### src/rtl/lpc_block_sequencer_if.sv
// Control and handshake bundle between the LPC block sequencer and its
// sample source / ACF-Durbin-Quantizer-FilterBank datapath.
interface lpc_block_sequencer_if;
  logic       iStart;
  logic       iSampleValid;
  logic       oSampleReady;
  logic       iAcfValid;
  logic       iDurbinDone;
  logic       iQuantValid;
  logic [3:0] iBestPredictor;
  logic       oAcfEnable;
  logic       oAcfReset;
  logic       oDbEnable;
  logic       oDbReset;
  logic       oFifoWrite;
  logic       oFifoRead;
  logic [3:0] oBestPredictor;
  logic       oBestValid;
  logic       oBusy;
  logic       oError;

  // Sequencer side: owns every datapath control.
  modport master (
    input  iStart, iSampleValid, iAcfValid, iDurbinDone, iQuantValid, iBestPredictor,
    output oSampleReady, oAcfEnable, oAcfReset, oDbEnable, oDbReset,
    output oFifoWrite, oFifoRead, oBestPredictor, oBestValid, oBusy, oError
  );

  // Source / datapath side.
  modport slave (
    output iStart, iSampleValid, iAcfValid, iDurbinDone, iQuantValid, iBestPredictor,
    input  oSampleReady, oAcfEnable, oAcfReset, oDbEnable, oDbReset,
    input  oFifoWrite, oFifoRead, oBestPredictor, oBestValid, oBusy, oError
  );
endinterface

### src/rtl/lpc_block_sequencer.sv
// Control FSM for one LPC analysis pass: sample capture, ACF readout, Durbin,
// quantizer drain, filter-bank residual pass, then best-order latch.
module lpc_block_sequencer #(
  parameter int BLOCK_SIZE  = 4096,
  parameter int FIR_LATENCY = 78,
  parameter int TIMEOUT     = 65535,
  parameter int CW          = 16
) (
  input  logic                  iClock,
  input  logic                  iReset,
  lpc_block_sequencer_if.master bus
);

  typedef enum logic [2:0] {
    IDLE, CAPTURE, WAIT_ACF, ACF_STREAM, DURBIN, QUANT_DRAIN, FILTER, RESULT
  } state_t;

  typedef struct packed {
    logic acf_en;
    logic acf_rst;
    logic db_en;
    logic db_rst;
    logic fifo_rd;
    logic ready;
    logic busy;
  } ctl_t;

  localparam logic [CW-1:0] LP_ONE      = {{(CW-1){1'b0}}, 1'b1};
  localparam logic [CW-1:0] LP_CAP_LAST = CW'(BLOCK_SIZE - 1);
  localparam logic [CW-1:0] LP_FLT_LAST = CW'(BLOCK_SIZE + FIR_LATENCY - 1);
  localparam logic [CW-1:0] LP_TO_LAST  = CW'(TIMEOUT - 1);

  // Moore control word for the state being entered; registered on the transition edge.
  function automatic ctl_t ctl_for(input state_t s);
    ctl_t c;
    c      = '0;
    c.busy = (s != IDLE);
    case (s)
      IDLE:        begin c.acf_rst = 1'b1; c.db_rst = 1'b1; end
      CAPTURE:     begin c.db_rst = 1'b1; c.ready = 1'b1; end
      WAIT_ACF:    c.acf_en = 1'b1;
      ACF_STREAM:  begin c.acf_en = 1'b1; c.db_en = 1'b1; end
      DURBIN:      c.db_en = 1'b1;
      QUANT_DRAIN: c.db_en = 1'b1;
      FILTER:      begin c.db_en = 1'b1; c.fifo_rd = 1'b1; end
      RESULT:      begin c.acf_rst = 1'b1; c.db_rst = 1'b1; end
      default:     begin c.acf_rst = 1'b1; c.db_rst = 1'b1; end
    endcase
    return c;
  endfunction

  state_t        r_state;
  ctl_t          r_ctl;
  logic [CW-1:0] r_cnt;
  logic [3:0]    r_best;
  logic          r_best_valid;
  logic          r_error;
  logic          w_cap_take;

  // Capture-phase strobes bypass the registers so each valid sample is taken the same cycle.
  assign w_cap_take = (r_state == CAPTURE) & bus.iSampleValid;

  assign bus.oSampleReady   = r_ctl.ready;
  assign bus.oAcfEnable     = r_ctl.acf_en | w_cap_take;
  assign bus.oAcfReset      = r_ctl.acf_rst;
  assign bus.oDbEnable      = r_ctl.db_en;
  assign bus.oDbReset       = r_ctl.db_rst;
  assign bus.oFifoWrite     = w_cap_take;
  assign bus.oFifoRead      = r_ctl.fifo_rd;
  assign bus.oBestPredictor = r_best;
  assign bus.oBestValid     = r_best_valid;
  assign bus.oBusy          = r_ctl.busy;
  assign bus.oError         = r_error;

  // Sequencer state, shared sample/cycle/wait counter and registered outputs.
  always_ff @(posedge iClock) begin
    if (iReset) begin
      r_state      <= IDLE;
      r_ctl        <= ctl_for(IDLE);
      r_cnt        <= '0;
      r_best       <= 4'd0;
      r_best_valid <= 1'b0;
      r_error      <= 1'b0;
    end else begin
      r_best_valid <= 1'b0;
      case (r_state)
        IDLE: begin
          if (bus.iStart) begin
            r_cnt   <= '0;
            r_error <= 1'b0;
            r_state <= CAPTURE;
            r_ctl   <= ctl_for(CAPTURE);
          end
        end
        CAPTURE: begin
          if (bus.iSampleValid) begin
            if (r_cnt == LP_CAP_LAST) begin
              r_cnt   <= '0;
              r_state <= WAIT_ACF;
              r_ctl   <= ctl_for(WAIT_ACF);
            end else begin
              r_cnt <= r_cnt + LP_ONE;
            end
          end
        end
        WAIT_ACF: begin
          if (bus.iAcfValid) begin
            r_state <= ACF_STREAM;
            r_ctl   <= ctl_for(ACF_STREAM);
          end else if (r_cnt == LP_TO_LAST) begin
            r_error <= 1'b1;
            r_state <= IDLE;
            r_ctl   <= ctl_for(IDLE);
          end else begin
            r_cnt <= r_cnt + LP_ONE;
          end
        end
        ACF_STREAM: begin
          // iDurbinDone is deliberately not looked at until DURBIN.
          if (!bus.iAcfValid) begin
            r_cnt   <= '0;
            r_state <= DURBIN;
            r_ctl   <= ctl_for(DURBIN);
          end
        end
        DURBIN: begin
          if (bus.iDurbinDone) begin
            r_cnt   <= '0;
            r_state <= QUANT_DRAIN;
            r_ctl   <= ctl_for(QUANT_DRAIN);
          end else if (r_cnt == LP_TO_LAST) begin
            r_error <= 1'b1;
            r_state <= IDLE;
            r_ctl   <= ctl_for(IDLE);
          end else begin
            r_cnt <= r_cnt + LP_ONE;
          end
        end
        QUANT_DRAIN: begin
          if (!bus.iQuantValid) begin
            r_cnt   <= '0;
            r_state <= FILTER;
            r_ctl   <= ctl_for(FILTER);
          end else if (r_cnt == LP_TO_LAST) begin
            r_error <= 1'b1;
            r_state <= IDLE;
            r_ctl   <= ctl_for(IDLE);
          end else begin
            r_cnt <= r_cnt + LP_ONE;
          end
        end
        FILTER: begin
          if (r_cnt == LP_FLT_LAST) begin
            r_best       <= bus.iBestPredictor;
            r_best_valid <= 1'b1;
            r_state      <= RESULT;
            r_ctl        <= ctl_for(RESULT);
          end else begin
            r_cnt <= r_cnt + LP_ONE;
          end
        end
        RESULT: begin
          r_state <= IDLE;
          r_ctl   <= ctl_for(IDLE);
        end
        default: begin
          r_state <= IDLE;
          r_ctl   <= ctl_for(IDLE);
        end
      endcase
    end
  end

endmodule
### src/flat_wrapper.sv
// flat-port wrapper written by rule: the top's interface ports become plain ports
module lpc_block_sequencer_flat 
#(
  parameter int BLOCK_SIZE  = 4096,
  parameter int FIR_LATENCY = 78,
  parameter int TIMEOUT     = 65535,
  parameter int CW          = 16
)
  (iClock, iReset, bus_iStart, bus_iSampleValid, bus_iAcfValid, bus_iDurbinDone, bus_iQuantValid, bus_iBestPredictor, bus_oSampleReady, bus_oAcfEnable, bus_oAcfReset, bus_oDbEnable, bus_oDbReset, bus_oFifoWrite, bus_oFifoRead, bus_oBestPredictor, bus_oBestValid, bus_oBusy, bus_oError);
  lpc_block_sequencer_if bus_i ();
  input  logic iClock;
  input  logic iReset;
  input wire logic [$bits(bus_i.iStart)-1:0] bus_iStart;
  input wire logic [$bits(bus_i.iSampleValid)-1:0] bus_iSampleValid;
  input wire logic [$bits(bus_i.iAcfValid)-1:0] bus_iAcfValid;
  input wire logic [$bits(bus_i.iDurbinDone)-1:0] bus_iDurbinDone;
  input wire logic [$bits(bus_i.iQuantValid)-1:0] bus_iQuantValid;
  input wire logic [$bits(bus_i.iBestPredictor)-1:0] bus_iBestPredictor;
  output wire logic [$bits(bus_i.oSampleReady)-1:0] bus_oSampleReady;
  output wire logic [$bits(bus_i.oAcfEnable)-1:0] bus_oAcfEnable;
  output wire logic [$bits(bus_i.oAcfReset)-1:0] bus_oAcfReset;
  output wire logic [$bits(bus_i.oDbEnable)-1:0] bus_oDbEnable;
  output wire logic [$bits(bus_i.oDbReset)-1:0] bus_oDbReset;
  output wire logic [$bits(bus_i.oFifoWrite)-1:0] bus_oFifoWrite;
  output wire logic [$bits(bus_i.oFifoRead)-1:0] bus_oFifoRead;
  output wire logic [$bits(bus_i.oBestPredictor)-1:0] bus_oBestPredictor;
  output wire logic [$bits(bus_i.oBestValid)-1:0] bus_oBestValid;
  output wire logic [$bits(bus_i.oBusy)-1:0] bus_oBusy;
  output wire logic [$bits(bus_i.oError)-1:0] bus_oError;
  assign bus_i.iStart = bus_iStart;
  assign bus_i.iSampleValid = bus_iSampleValid;
  assign bus_i.iAcfValid = bus_iAcfValid;
  assign bus_i.iDurbinDone = bus_iDurbinDone;
  assign bus_i.iQuantValid = bus_iQuantValid;
  assign bus_i.iBestPredictor = bus_iBestPredictor;
  assign bus_oSampleReady = bus_i.oSampleReady;
  assign bus_oAcfEnable = bus_i.oAcfEnable;
  assign bus_oAcfReset = bus_i.oAcfReset;
  assign bus_oDbEnable = bus_i.oDbEnable;
  assign bus_oDbReset = bus_i.oDbReset;
  assign bus_oFifoWrite = bus_i.oFifoWrite;
  assign bus_oFifoRead = bus_i.oFifoRead;
  assign bus_oBestPredictor = bus_i.oBestPredictor;
  assign bus_oBestValid = bus_i.oBestValid;
  assign bus_oBusy = bus_i.oBusy;
  assign bus_oError = bus_i.oError;
  lpc_block_sequencer #(.BLOCK_SIZE(BLOCK_SIZE), .FIR_LATENCY(FIR_LATENCY), .TIMEOUT(TIMEOUT), .CW(CW)) u_core (.iClock(iClock), .iReset(iReset), .bus(bus_i));
endmodule
### config.mk
export PLATFORM = asap7
export DESIGN_NAME = lpc_block_sequencer_flat
export DESIGN_NICKNAME = d
export VERILOG_FILES = /design/src/rtl/lpc_block_sequencer_if.sv /design/src/rtl/lpc_block_sequencer.sv /design/src/flat_wrapper.sv
export SDC_FILE = /design/constraint.sdc
export NUM_CORES = 1
export LEC_CHECK = 0
export ABC_AREA = 1
export BUFFER_PORTS_ARGS = -buffer_cell BUFx2_ASAP7_75t_R
export CAP_MARGIN = 20
export CORE_MARGIN = 1.2
export CORE_UTILIZATION = 42
export CORNER = TC
export DETAILED_ROUTE_END_ITERATION = 6
export PLACE_DENSITY = 0.69
export SYNTH_ARGS = -nofsm -noshare
export SYNTH_HDL_FRONTEND = slang
export SYNTH_SLANG_ARGS = --single-unit
### constraint.sdc
# times in ps, capacitances in fF
create_clock -name iClock -period 310 [get_ports iClock]
set_clock_uncertainty 20 [all_clocks]
set_input_delay 31 -clock iClock [delete_from_list [all_inputs] [get_ports iClock]]
set_output_delay 31 -clock iClock [all_outputs]
set_load 2 [all_outputs]
# ---- After elaboration in Yosys (flattened, before gate mapping)
# Cells that the tools add are included.
dict set report totals {
  ff_bits 32
  latch_bits 0
  mem_bits_rw 0
  romBits 0
  output_inout_bits 14
  wordCells 80
  memories 0
}
dict set report classes {
  addsub 1
  mul 0
  div_mod_pow 0
  n_lt_le_gt_ge 0
  eq_ne 19
  n_shift 0
  mux 37
  n_bitwise 3
  reduce_logical 8
}
# op n
set ops {}
lappend ops {{$mux W16} 9}
lappend ops {{$pmux W16 S7} 1}
lappend ops {{$mux W7} 9}
lappend ops {{$pmux W7 S8} 1}
lappend ops {{$mux W3} 9}
lappend ops {{$pmux W3 S8} 1}
lappend ops {{$add A16 B1 Y16 const B} 1}
lappend ops {{$eq A16 B12 Y1 const B} 1}
lappend ops {{$eq A16 B13 Y1 const B} 1}
lappend ops {{$eq A16 B16 Y1 const B} 1}
lappend ops {{$ne A2 B2 Y1 const B} 8}
lappend ops {{$eq A3 B3 Y1 const B} 4}
lappend ops {{$reduce_and A5 Y1} 2}
lappend ops {{$reduce_bool A7 Y1} 1}
lappend ops {{$eq A3 B2 Y1 const B} 2}
lappend ops {{$mux W1} 6}
lappend ops {{$reduce_and A6 Y1} 1}
lappend ops {{$pmux W1 S4} 1}
lappend ops {{$reduce_bool A4 Y1} 1}
lappend ops {{$eq A3 B1 Y1 const B} 1}
lappend ops {{$logic_not A3 Y1} 1}
lappend ops {{$ne A2 B1 Y1 const B} 1}
lappend ops {{$reduce_and A2 Y1} 1}
lappend ops {{$reduce_or A2 Y1} 1}
lappend ops {{3 further kinds} 3}

# ---- Longest topological paths before layout
# Gate-level depths: netlist of run 1.
dict set report depth {
  ltp_word 4
  mapped_depth 11
  depth_no_buf 9
}

# ---- Worst setup path before layout of run 1
# No wires, ideal clock.
dict set report synth_path {
  kind {register -> register}
  from {register u_core.r_state[2]}
  to {register u_core.r_cnt[7]}
  setup_ps 21.5
  arrival_ps 269.0
  required_ps 268.5
  slack_ps -0.5
  stages_incl_launch_ff 12
  n_path_buf 2
  path_cell_list {DFFHQNx1 -> BUFx12f -> INVx11 -> NAND2x2 -> NOR2x2 -> INVx4 -> NOR3x2 -> INVx5 -> NAND2x2 -> BUFx12f -> OAI21x1 -> AOI21x1}
}
dict set report synth_via {
  elab_chain_len 3
  elab_cells_between_ends 15
  classes_between {eq/ne (11); mux (1); reduce/logical (3)}
}
# element line
set synth_rtl {}
lappend synth_rtl {{start: declaration} lpc_block_sequencer.sv:52} ;# state_t r_state;
lappend synth_rtl {{start signal: assignment} lpc_block_sequencer.sv:78} ;# r_state <= IDLE;
lappend synth_rtl {{start signal: assignment} lpc_block_sequencer.sv:91} ;# r_state <= CAPTURE;
lappend synth_rtl {{start signal: assignment} lpc_block_sequencer.sv:99} ;# r_state <= WAIT_ACF;
lappend synth_rtl {{$eq A3 B2 Y1, or another cell as far along} lpc_block_sequencer.sv:86} ;# case (r_state)
lappend synth_rtl {{$reduce_bool A7 Y1 (no source line) or $ne A2 B2 Y1 (tied branches)} n/a}
lappend synth_rtl {{$reduce_and A6 Y1 (no source line)} n/a}
lappend synth_rtl {{end signal: assignment} lpc_block_sequencer.sv:102} ;# r_cnt <= r_cnt + LP_ONE;
lappend synth_rtl {{end signal: assignment} lpc_block_sequencer.sv:115} ;# r_cnt <= r_cnt + LP_ONE;
lappend synth_rtl {{end signal: assignment} lpc_block_sequencer.sv:136} ;# r_cnt <= r_cnt + LP_ONE;
lappend synth_rtl {{end: declaration} lpc_block_sequencer.sv:54} ;# logic [CW-1:0] r_cnt;
# Several ways; a longest one is shown, not always the timed one.
# A chain may end at the register's enable or synchronous reset.

# ---- Final worst setup path of run 1
dict set report layout_path {
  from {register u_core.r_state[0]}
  to {register u_core.r_cnt[9]}
}
# Same word-level chain as after synthesis.

==> impl_metrics.tcl, run 1 <==
set metrics [dict create \
    outcome "completed" \
    slew_headroom 0.6577 \
    critical_path.max_stage_delay_ps 58 \
    netlist_top_cells_area "DFFHQNx1, NAND2x1, NOR2x1" \
    worst_slack_ps 12.58 \
    grt_overflow 0 \
    worstHoldStart "iReset" \
    final_cell_mix "NAND2x1, NOR2x1, INVx1" \
    io_pins 25 \
    path_class "flop to flop" \
    vias 3109 \
    hpwl_um 667.5 \
    p_comb_frac 0.714 \
    instances_no_fill 517 \
    cts_buffers 5 \
    gp_congestion 0.5680 \
    synth_cell_types 32 \
    crit_slowest_cell "DFFHQNx1" \
    grt_pass1_vias 2907 \
    syn_nets 378 \
    utilization 0.5270 \
    place_area_um2 48.89 \
    clock_latency_ps 53 \
    synth_top_cell_by_area "DFFHQNx1" \
    netlist_area_um2 42.81 \
    synth_top_area_share 0.2180 \
    slew_viol_final 0 \
    drt-m2-wl_um 340 \
    final_min_period_over_clock_period 0.9594 \
    routedWlPerCell_um 1.588 \
    drive_above_1_share 0.3258 \
    cp_num_buf_inv 3 \
    cts_tree "built" \
    place.port_buffers 24 \
    arrival_ps 315 \
    dp_slack_ps 3.752 \
    dr.pass1.iters 4 \
    core_um2 97.63 \
    p_int_w 0.0004064 \
    cts_root_buffer "BUFx2" \
    clock.fmax_mhz 3362 \
    power_density_nw_per_um2 16070 \
    finalSetupTns_ps 0 \
    p_leak_nw 48.13 \
    cp.required_ps 328 \
    synth-seq-cells 32 \
    initial_core_util 0.4385 \
    rows 36 \
    rsz0062_at_grt "no" \
    cts_sinks 32 \
    r2r_slack_ps 13 \
    hold_class "input port to flop" \
    avgViaCountPerCell 6.014 \
    rr_endpoint "u_core.r_cnt[9]" \
    swShare 0.5084 \
    clock_path_buffers 2 \
    r2r_cells 10 \
    die_h_um 12.50 \
    crit_fanout 8 \
    die_area_um2 156.1 \
    tightestPinTransition_ps 109.5 \
    ant_nets 0 \
    drt-initial-drc-count 39 \
    wl_m4_um 52 \
    min_to "u_core.r_cnt[15]" \
    area_growth_pct 20.20 \
    worstSetupEndpointType "flop" \
    route.detailed.drc 0 \
    cp_num_cells 10 \
    ys_seq_area_frac 0.2180 \
    setup.worst_path.start_class "flop" \
    cts_max_level 2 \
    grt_usage 0.06728 \
    synthesis.instances 367 \
    drv_cap 0 \
    drt-total-wl_um 821 \
    setup_viol 0 \
    p_switching_w 0.0004203 \
    path_cells "BUFx6f > NOR2x2 > NAND3x1 > INVx1 > NOR2x1 > AND2x4 > NAND2x2 > BUFx6f > NAND2x1 > AOI21x1" \
    clockPowerShare 0.085 \
    die_w_um 12.50 \
    vdd_drop_max_v 0.005905 \
    path_clk_slew_ps 31 \
    seqPwrFrac 0.201 \
    hold_path_depth 4 \
    synth_area_per_cell_um2 0.1166 \
    path_delay_family "simple AND/OR/NAND/NOR gates" \
    fin_area_um2 51.45 \
    final_common_cell "NAND2x1" \
    yosysWarningCount 1 \
    diodes 0 \
    crit_top_cell "BUFx6f" \
    place_inst 491 \
    nets 455 \
    grt_pass1_wl_um 1331 \
    routed.top_layer "M5" \
    grt_start_max_net_pins 19 \
    timing.rr.start "u_core.r_state[0]" \
    dr_wl_m3_um 409 \
    finalHoldViolCount 0 \
    min_period_ps 297.4 \
]
[worst register-to-register path, stage delays in order (launching register included)]
cell and delay, ps:
DFFHQNx1 58, BUFx6f 27, NOR2x2 21, NAND3x1 17, INVx1 20, NOR2x1 21
AND2x4 25, NAND2x2 20, BUFx6f 30, NAND2x1 14, AOI21x1 12
[synthesized netlist by cell type]
| cell | count |
|---|---|
| AND2x2 | 11 |
| BUFx4f | 2 |
| AND4x1 | 2 |
| INVx11 | 1 |
| INVx4 | 1 |
| BUFx2 | 5 |
| NOR3x2 | 1 |
| AOI21x1 | 39 |
| INVx6 | 1 |
| OA21x2 | 10 |
| NOR2x1 | 55 |
| INVx5 | 1 |
| OR3x1 | 3 |
| NAND2x2 | 10 |
| BUFx12f | 3 |
| XOR2x2 | 2 |
| INVx1 | 45 |
| BUFx6f | 1 |
| NOR2x2 | 5 |
| BUFx3 | 3 |
| AO21x1 | 9 |
| OAI22x1 | 1 |
| NAND2x1 | 60 |
| INVx2 | 2 |
| AND3x4 | 1 |
| AND3x1 | 8 |
| AOI221x1 | 1 |
| INVx3 | 1 |
| DFFHQNx1 | 32 |
| OAI21x1 | 24 |
| NAND3x1 | 21 |
| NOR3x1 | 6 |
[worst max-delay path by stage]
stage | startpoint | to | slack [ps]
finish | u_core.r_state[0] | u_core.r_cnt[9] | 13
global route | u_core.r_cnt[5] | u_core.bus.oAcfReset | 0.7
CTS | u_core.r_state[2] | u_core.r_cnt[7] | 3
detailed placement | u_core.r_state[1] | u_core.r_cnt[11] | 4
global placement | u_core.r_state[2] | u_core.r_cnt[10] | 8
floorplan | u_core.r_state[2] | u_core.r_cnt[7] | 0.9
[cell families after synthesis]
kind of cell / after synthesis / synth area share
compound gates: 84 / 0.2221
buf+inv: 66 / 0.1039
simple gates: 183 / 0.4486
xor+xnor: 2 / 0.007493
flops: 32 / 0.2180
[sequential cells by signal, indices dropped and copies added, names as in the netlist]
name,flops
u_core.bus.oDbReset,1
u_core.bus.oAcfReset,1
u_core.bus.oBestPredictor,4
u_core.bus.oSampleReady,1
u_core.r_ctl,1
u_core.r_state,3
u_core.r_cnt,16
u_core.bus.oBusy,1
u_core.bus.oFifoRead,1
u_core.bus.oDbEnable,1
u_core.bus.oBestValid,1
u_core.bus.oError,1
[cell type report]
class | count | area [um2]
tap | 72 | 2.100
inverter | 52 | 2.668
fill | 552 | 46.17
timing repair buffer | 84 | 7.203
clock buffer | 8 | 0.6269
sequential | 32 | 9.331
multi-input combinational | 269 | 29.52
[what timing repair did]
| action | CTS | global route |
|---|---|---|
| gates resized for setup | 0 | 8 |
| setup buffers | 0 | 6 |
| hold buffers | 11 | 0 |
| endpoints found under the hold margin | 8 | 0 |
| endpoints found under the setup margin | 0 | 23 |
[power by group through the flow]
stage / sequential [W] / combinational [W] / clock (W)
finish: 0.000166 / 0.000590 / 0.0000705
global route: 0.000167 / 0.000616 / 0.0000767
CTS: 0.000165 / 0.000559 / 0.0000726
detailed placement: 0.000171 / 0.000555 / 0
global placement: 0.000170 / 0.000554 / 0
floorplan: 0.000172 / 0.000464 / 0
[per-stage QoR]
stage	total power (W)	hold slack, ps
floorplan	0.0006358	21.84
global placement	0.0007240	31.25
detailed placement	0.0007258	31.96
CTS	0.0007964	1.450
global route	0.0008596	0.6434
finish	0.0008267	3.438
[per-layer routing]
| layer | GRT usage | vias up |
|---|---|---|
| M3 | 0.1394 | 109 |
| M7 | 0 | - |
| M6 | 0 | 0 |
| M1 | - | 1316 |
| M2 | 0.1530 | 1664 |
| M5 | 0.01559 | 0 |
| M4 | 0.01668 | 20 |
(Power assumes the default switching activity.)
==> inputs of run 2 (changes only) <==
CORE_UTILIZATION = 30   (was 42)
PLACE_DENSITY = 0.55   (was 0.69)
==> run 2 against run 1 <==
Effect of this change: power is 1.6% higher; via count down 1.8%; hold slack improved by 3.5 ps; combinational power decreased by 3.7%; non-clock buffer count down 7; global-route usage fell by 1.5 points; maximum frequency shrank 0.90%; largest cell class unchanged.
==> impl_metrics.tcl, run 2 (synthesis gave the netlist of run 1 again) <==
set metrics [dict create \
    outcome "completed" \
    core_um2 137.9 \
    path_class "flop to flop" \
    timing.rr.start "u_core.r_state[0]" \
    grt_overflow 0 \
    rr_endpoint "u_core.r_cnt[5]" \
    area_growth_pct 20.30 \
    drt-total-wl_um 856 \
    final_common_cell "NAND2x1" \
    arrival_ps 322 \
    power_density_nw_per_um2 16310 \
    die_h_um 14.35 \
    die_w_um 14.35 \
    grt_pass1_wl_um 1392 \
    crit_fanout 15 \
    final_min_period_over_clock_period 0.9682 \
    cp.required_ps 332 \
    hold_class "input port to flop" \
    min_period_ps 300.1 \
    rsz0062_at_grt "no" \
    diodes 0 \
    clock.fmax_mhz 3332 \
    gp_congestion 0.5485 \
    worstSetupEndpointType "flop" \
    clock_latency_ps 56 \
    endpoint "u_core.r_cnt[5]" \
    dr.pass1.iters 3 \
    cts_tree "built" \
    drive_above_1_share 0.3174 \
    swShare 0.4933 \
    final_cell_mix "NAND2x1, NOR2x1, INVx1" \
    vias 3052 \
    p_int_w 0.0004256 \
    p_leak_nw 48.10 \
    largest_reg_flops 16 \
    initial_core_util 0.3104 \
    rows 43 \
    clock_path_buffers 2 \
    startpoint "u_core.r_state[0]" \
    p_comb_frac 0.676 \
    io_pins 25 \
    grt_start_max_net_pins 17 \
    nets 448 \
    setup_viol 0 \
    ant_nets 0 \
    cts_buffers 5 \
    route.detailed.drc 0 \
    place.port_buffers 24 \
    vdd_drop_max_v 0.005693 \
    cts_max_level 2 \
    finalHoldViolCount 0 \
    p_switching_w 0.0004144 \
    hpwl_um 703.4 \
    worst_slack_ps 9.869 \
    setup.worst_path.start_class "flop" \
    avgViaCountPerCell 5.824 \
    slew_viol_final 0 \
    place_area_um2 48.45 \
    largest-register "u_core.r_cnt" \
    drv_cap 0 \
    cts_root_buffer "BUFx4" \
    cts_sinks 32 \
    r2r_cells 10 \
    fin_area_um2 51.50 \
    tightestPinTransition_ps 109.4 \
    dp_slack_ps 7.796 \
    hold_ws_ps 6.975 \
    slew_headroom 0.6582 \
    clockPowerShare 0.128 \
    grt_usage 0.05233 \
    drt-initial-drc-count 28 \
    seqPwrFrac 0.196 \
    finalSetupTns_ps 0 \
    grt_pass1_vias 2895 \
    path_clk_slew_ps 22 \
    r2r_slack_ps 10 \
    die_area_um2 205.8 \
    routedWlPerCell_um 1.634 \
]
==> run 2: cell count changes in the layout (fill, tap and decap cells not counted), moves of 2 or more <==
cell      change
NAND3x2       -2
DFFHQNx2      +4
BUFx3         -7
BUFx10        +2
BUFx2         -8
DFFHQNx1      -4
BUFx4         +5
NAND3x1       +2
==> run 2: worst max-delay path, stage by stage, from the launching register on <==
cell      delay (ps)
DFFHQNx1          56
BUFx4f            29
NOR2x2            21
NAND3x1           21
INVx1             19
NOR2x1            18
NAND2x1           20
NOR2x2            13
BUFx6f            27
NAND3x1           17
AOI21x1           14
==> run 2: stage by stage <==
stage,power [W],utilization,cells
after floorplan,0.0006358,-,367
final,0.0008401,0.3734,524
after CTS,0.0008270,0.3646,515
after global placement,0.0007189,0.3513,496
after detailed placement,0.0007181,0.3513,496
after global routing,0.0008746,0.3734,524
==> run 2: worst min path at each step <==
| stage | startpoint | end | cells after the start |
|---|---|---|---|
| 4_1_cts | bus_iBestPredictor[0] | u_core.bus.oBestPredictor[0] | 4 |
| 3_3_place_gp | u_core.bus.oAcfReset | u_core.bus.oAcfReset | 1 |
| 3_5_place_dp | u_core.bus.oAcfReset | u_core.bus.oAcfReset | 1 |
| 2_1_floorplan | bus_iBestPredictor[0] | u_core.bus.oBestPredictor[0] | 1 |
| 5_1_grt | bus_iBestPredictor[0] | u_core.bus.oBestPredictor[0] | 4 |
| 6_report | iReset | u_core.r_cnt[14] | 4 |
==> run 2: layout make-up <==
type | instances | area [um2]
Multi-Input combinational cell | 269 | 29.16
Fill cell | 700 | 86.43
Clock buffer | 8 | 1.035
Tap cell | 86 | 2.508
Inverter | 52 | 2.654
Sequential cell | 32 | 9.390
Timing Repair Buffer | 77 | 6.751
==> run 2: layer usage <==
metal / vias up / GRT usage / wire (um)
M1: 1304 / - / -
M2: 1641 / 0.1186 / 355
M3: 89 / 0.1092 / 436
M4: 18 / 0.01251 / 47
M5: 0 / 0.01206 / 16
M6: 0 / 0 / 0
M7: - / 0 / 0
==> run 2: power groups by stage <==
stage	Sequential [W]	Combinational, W	Clock (W)
after CTS	0.000165	0.000552	0.000111
after detailed placement	0.000170	0.000548	0
after global placement	0.000170	0.000549	0
after floorplan	0.000172	0.000464	0
final	0.000165	0.000568	0.000107
after global routing	0.000166	0.000595	0.000114
==> run 2: repair_timing <==
| action | 4_1_cts | 5_1_grt |
|---|---|---|
| setup buffers | 0 | 9 |
| hold endpoints to repair | 10 | 0 |
| hold buffers | 11 | 0 |
| resized for setup | 0 | 10 |
| setup endpoints to repair | 0 | 19 |
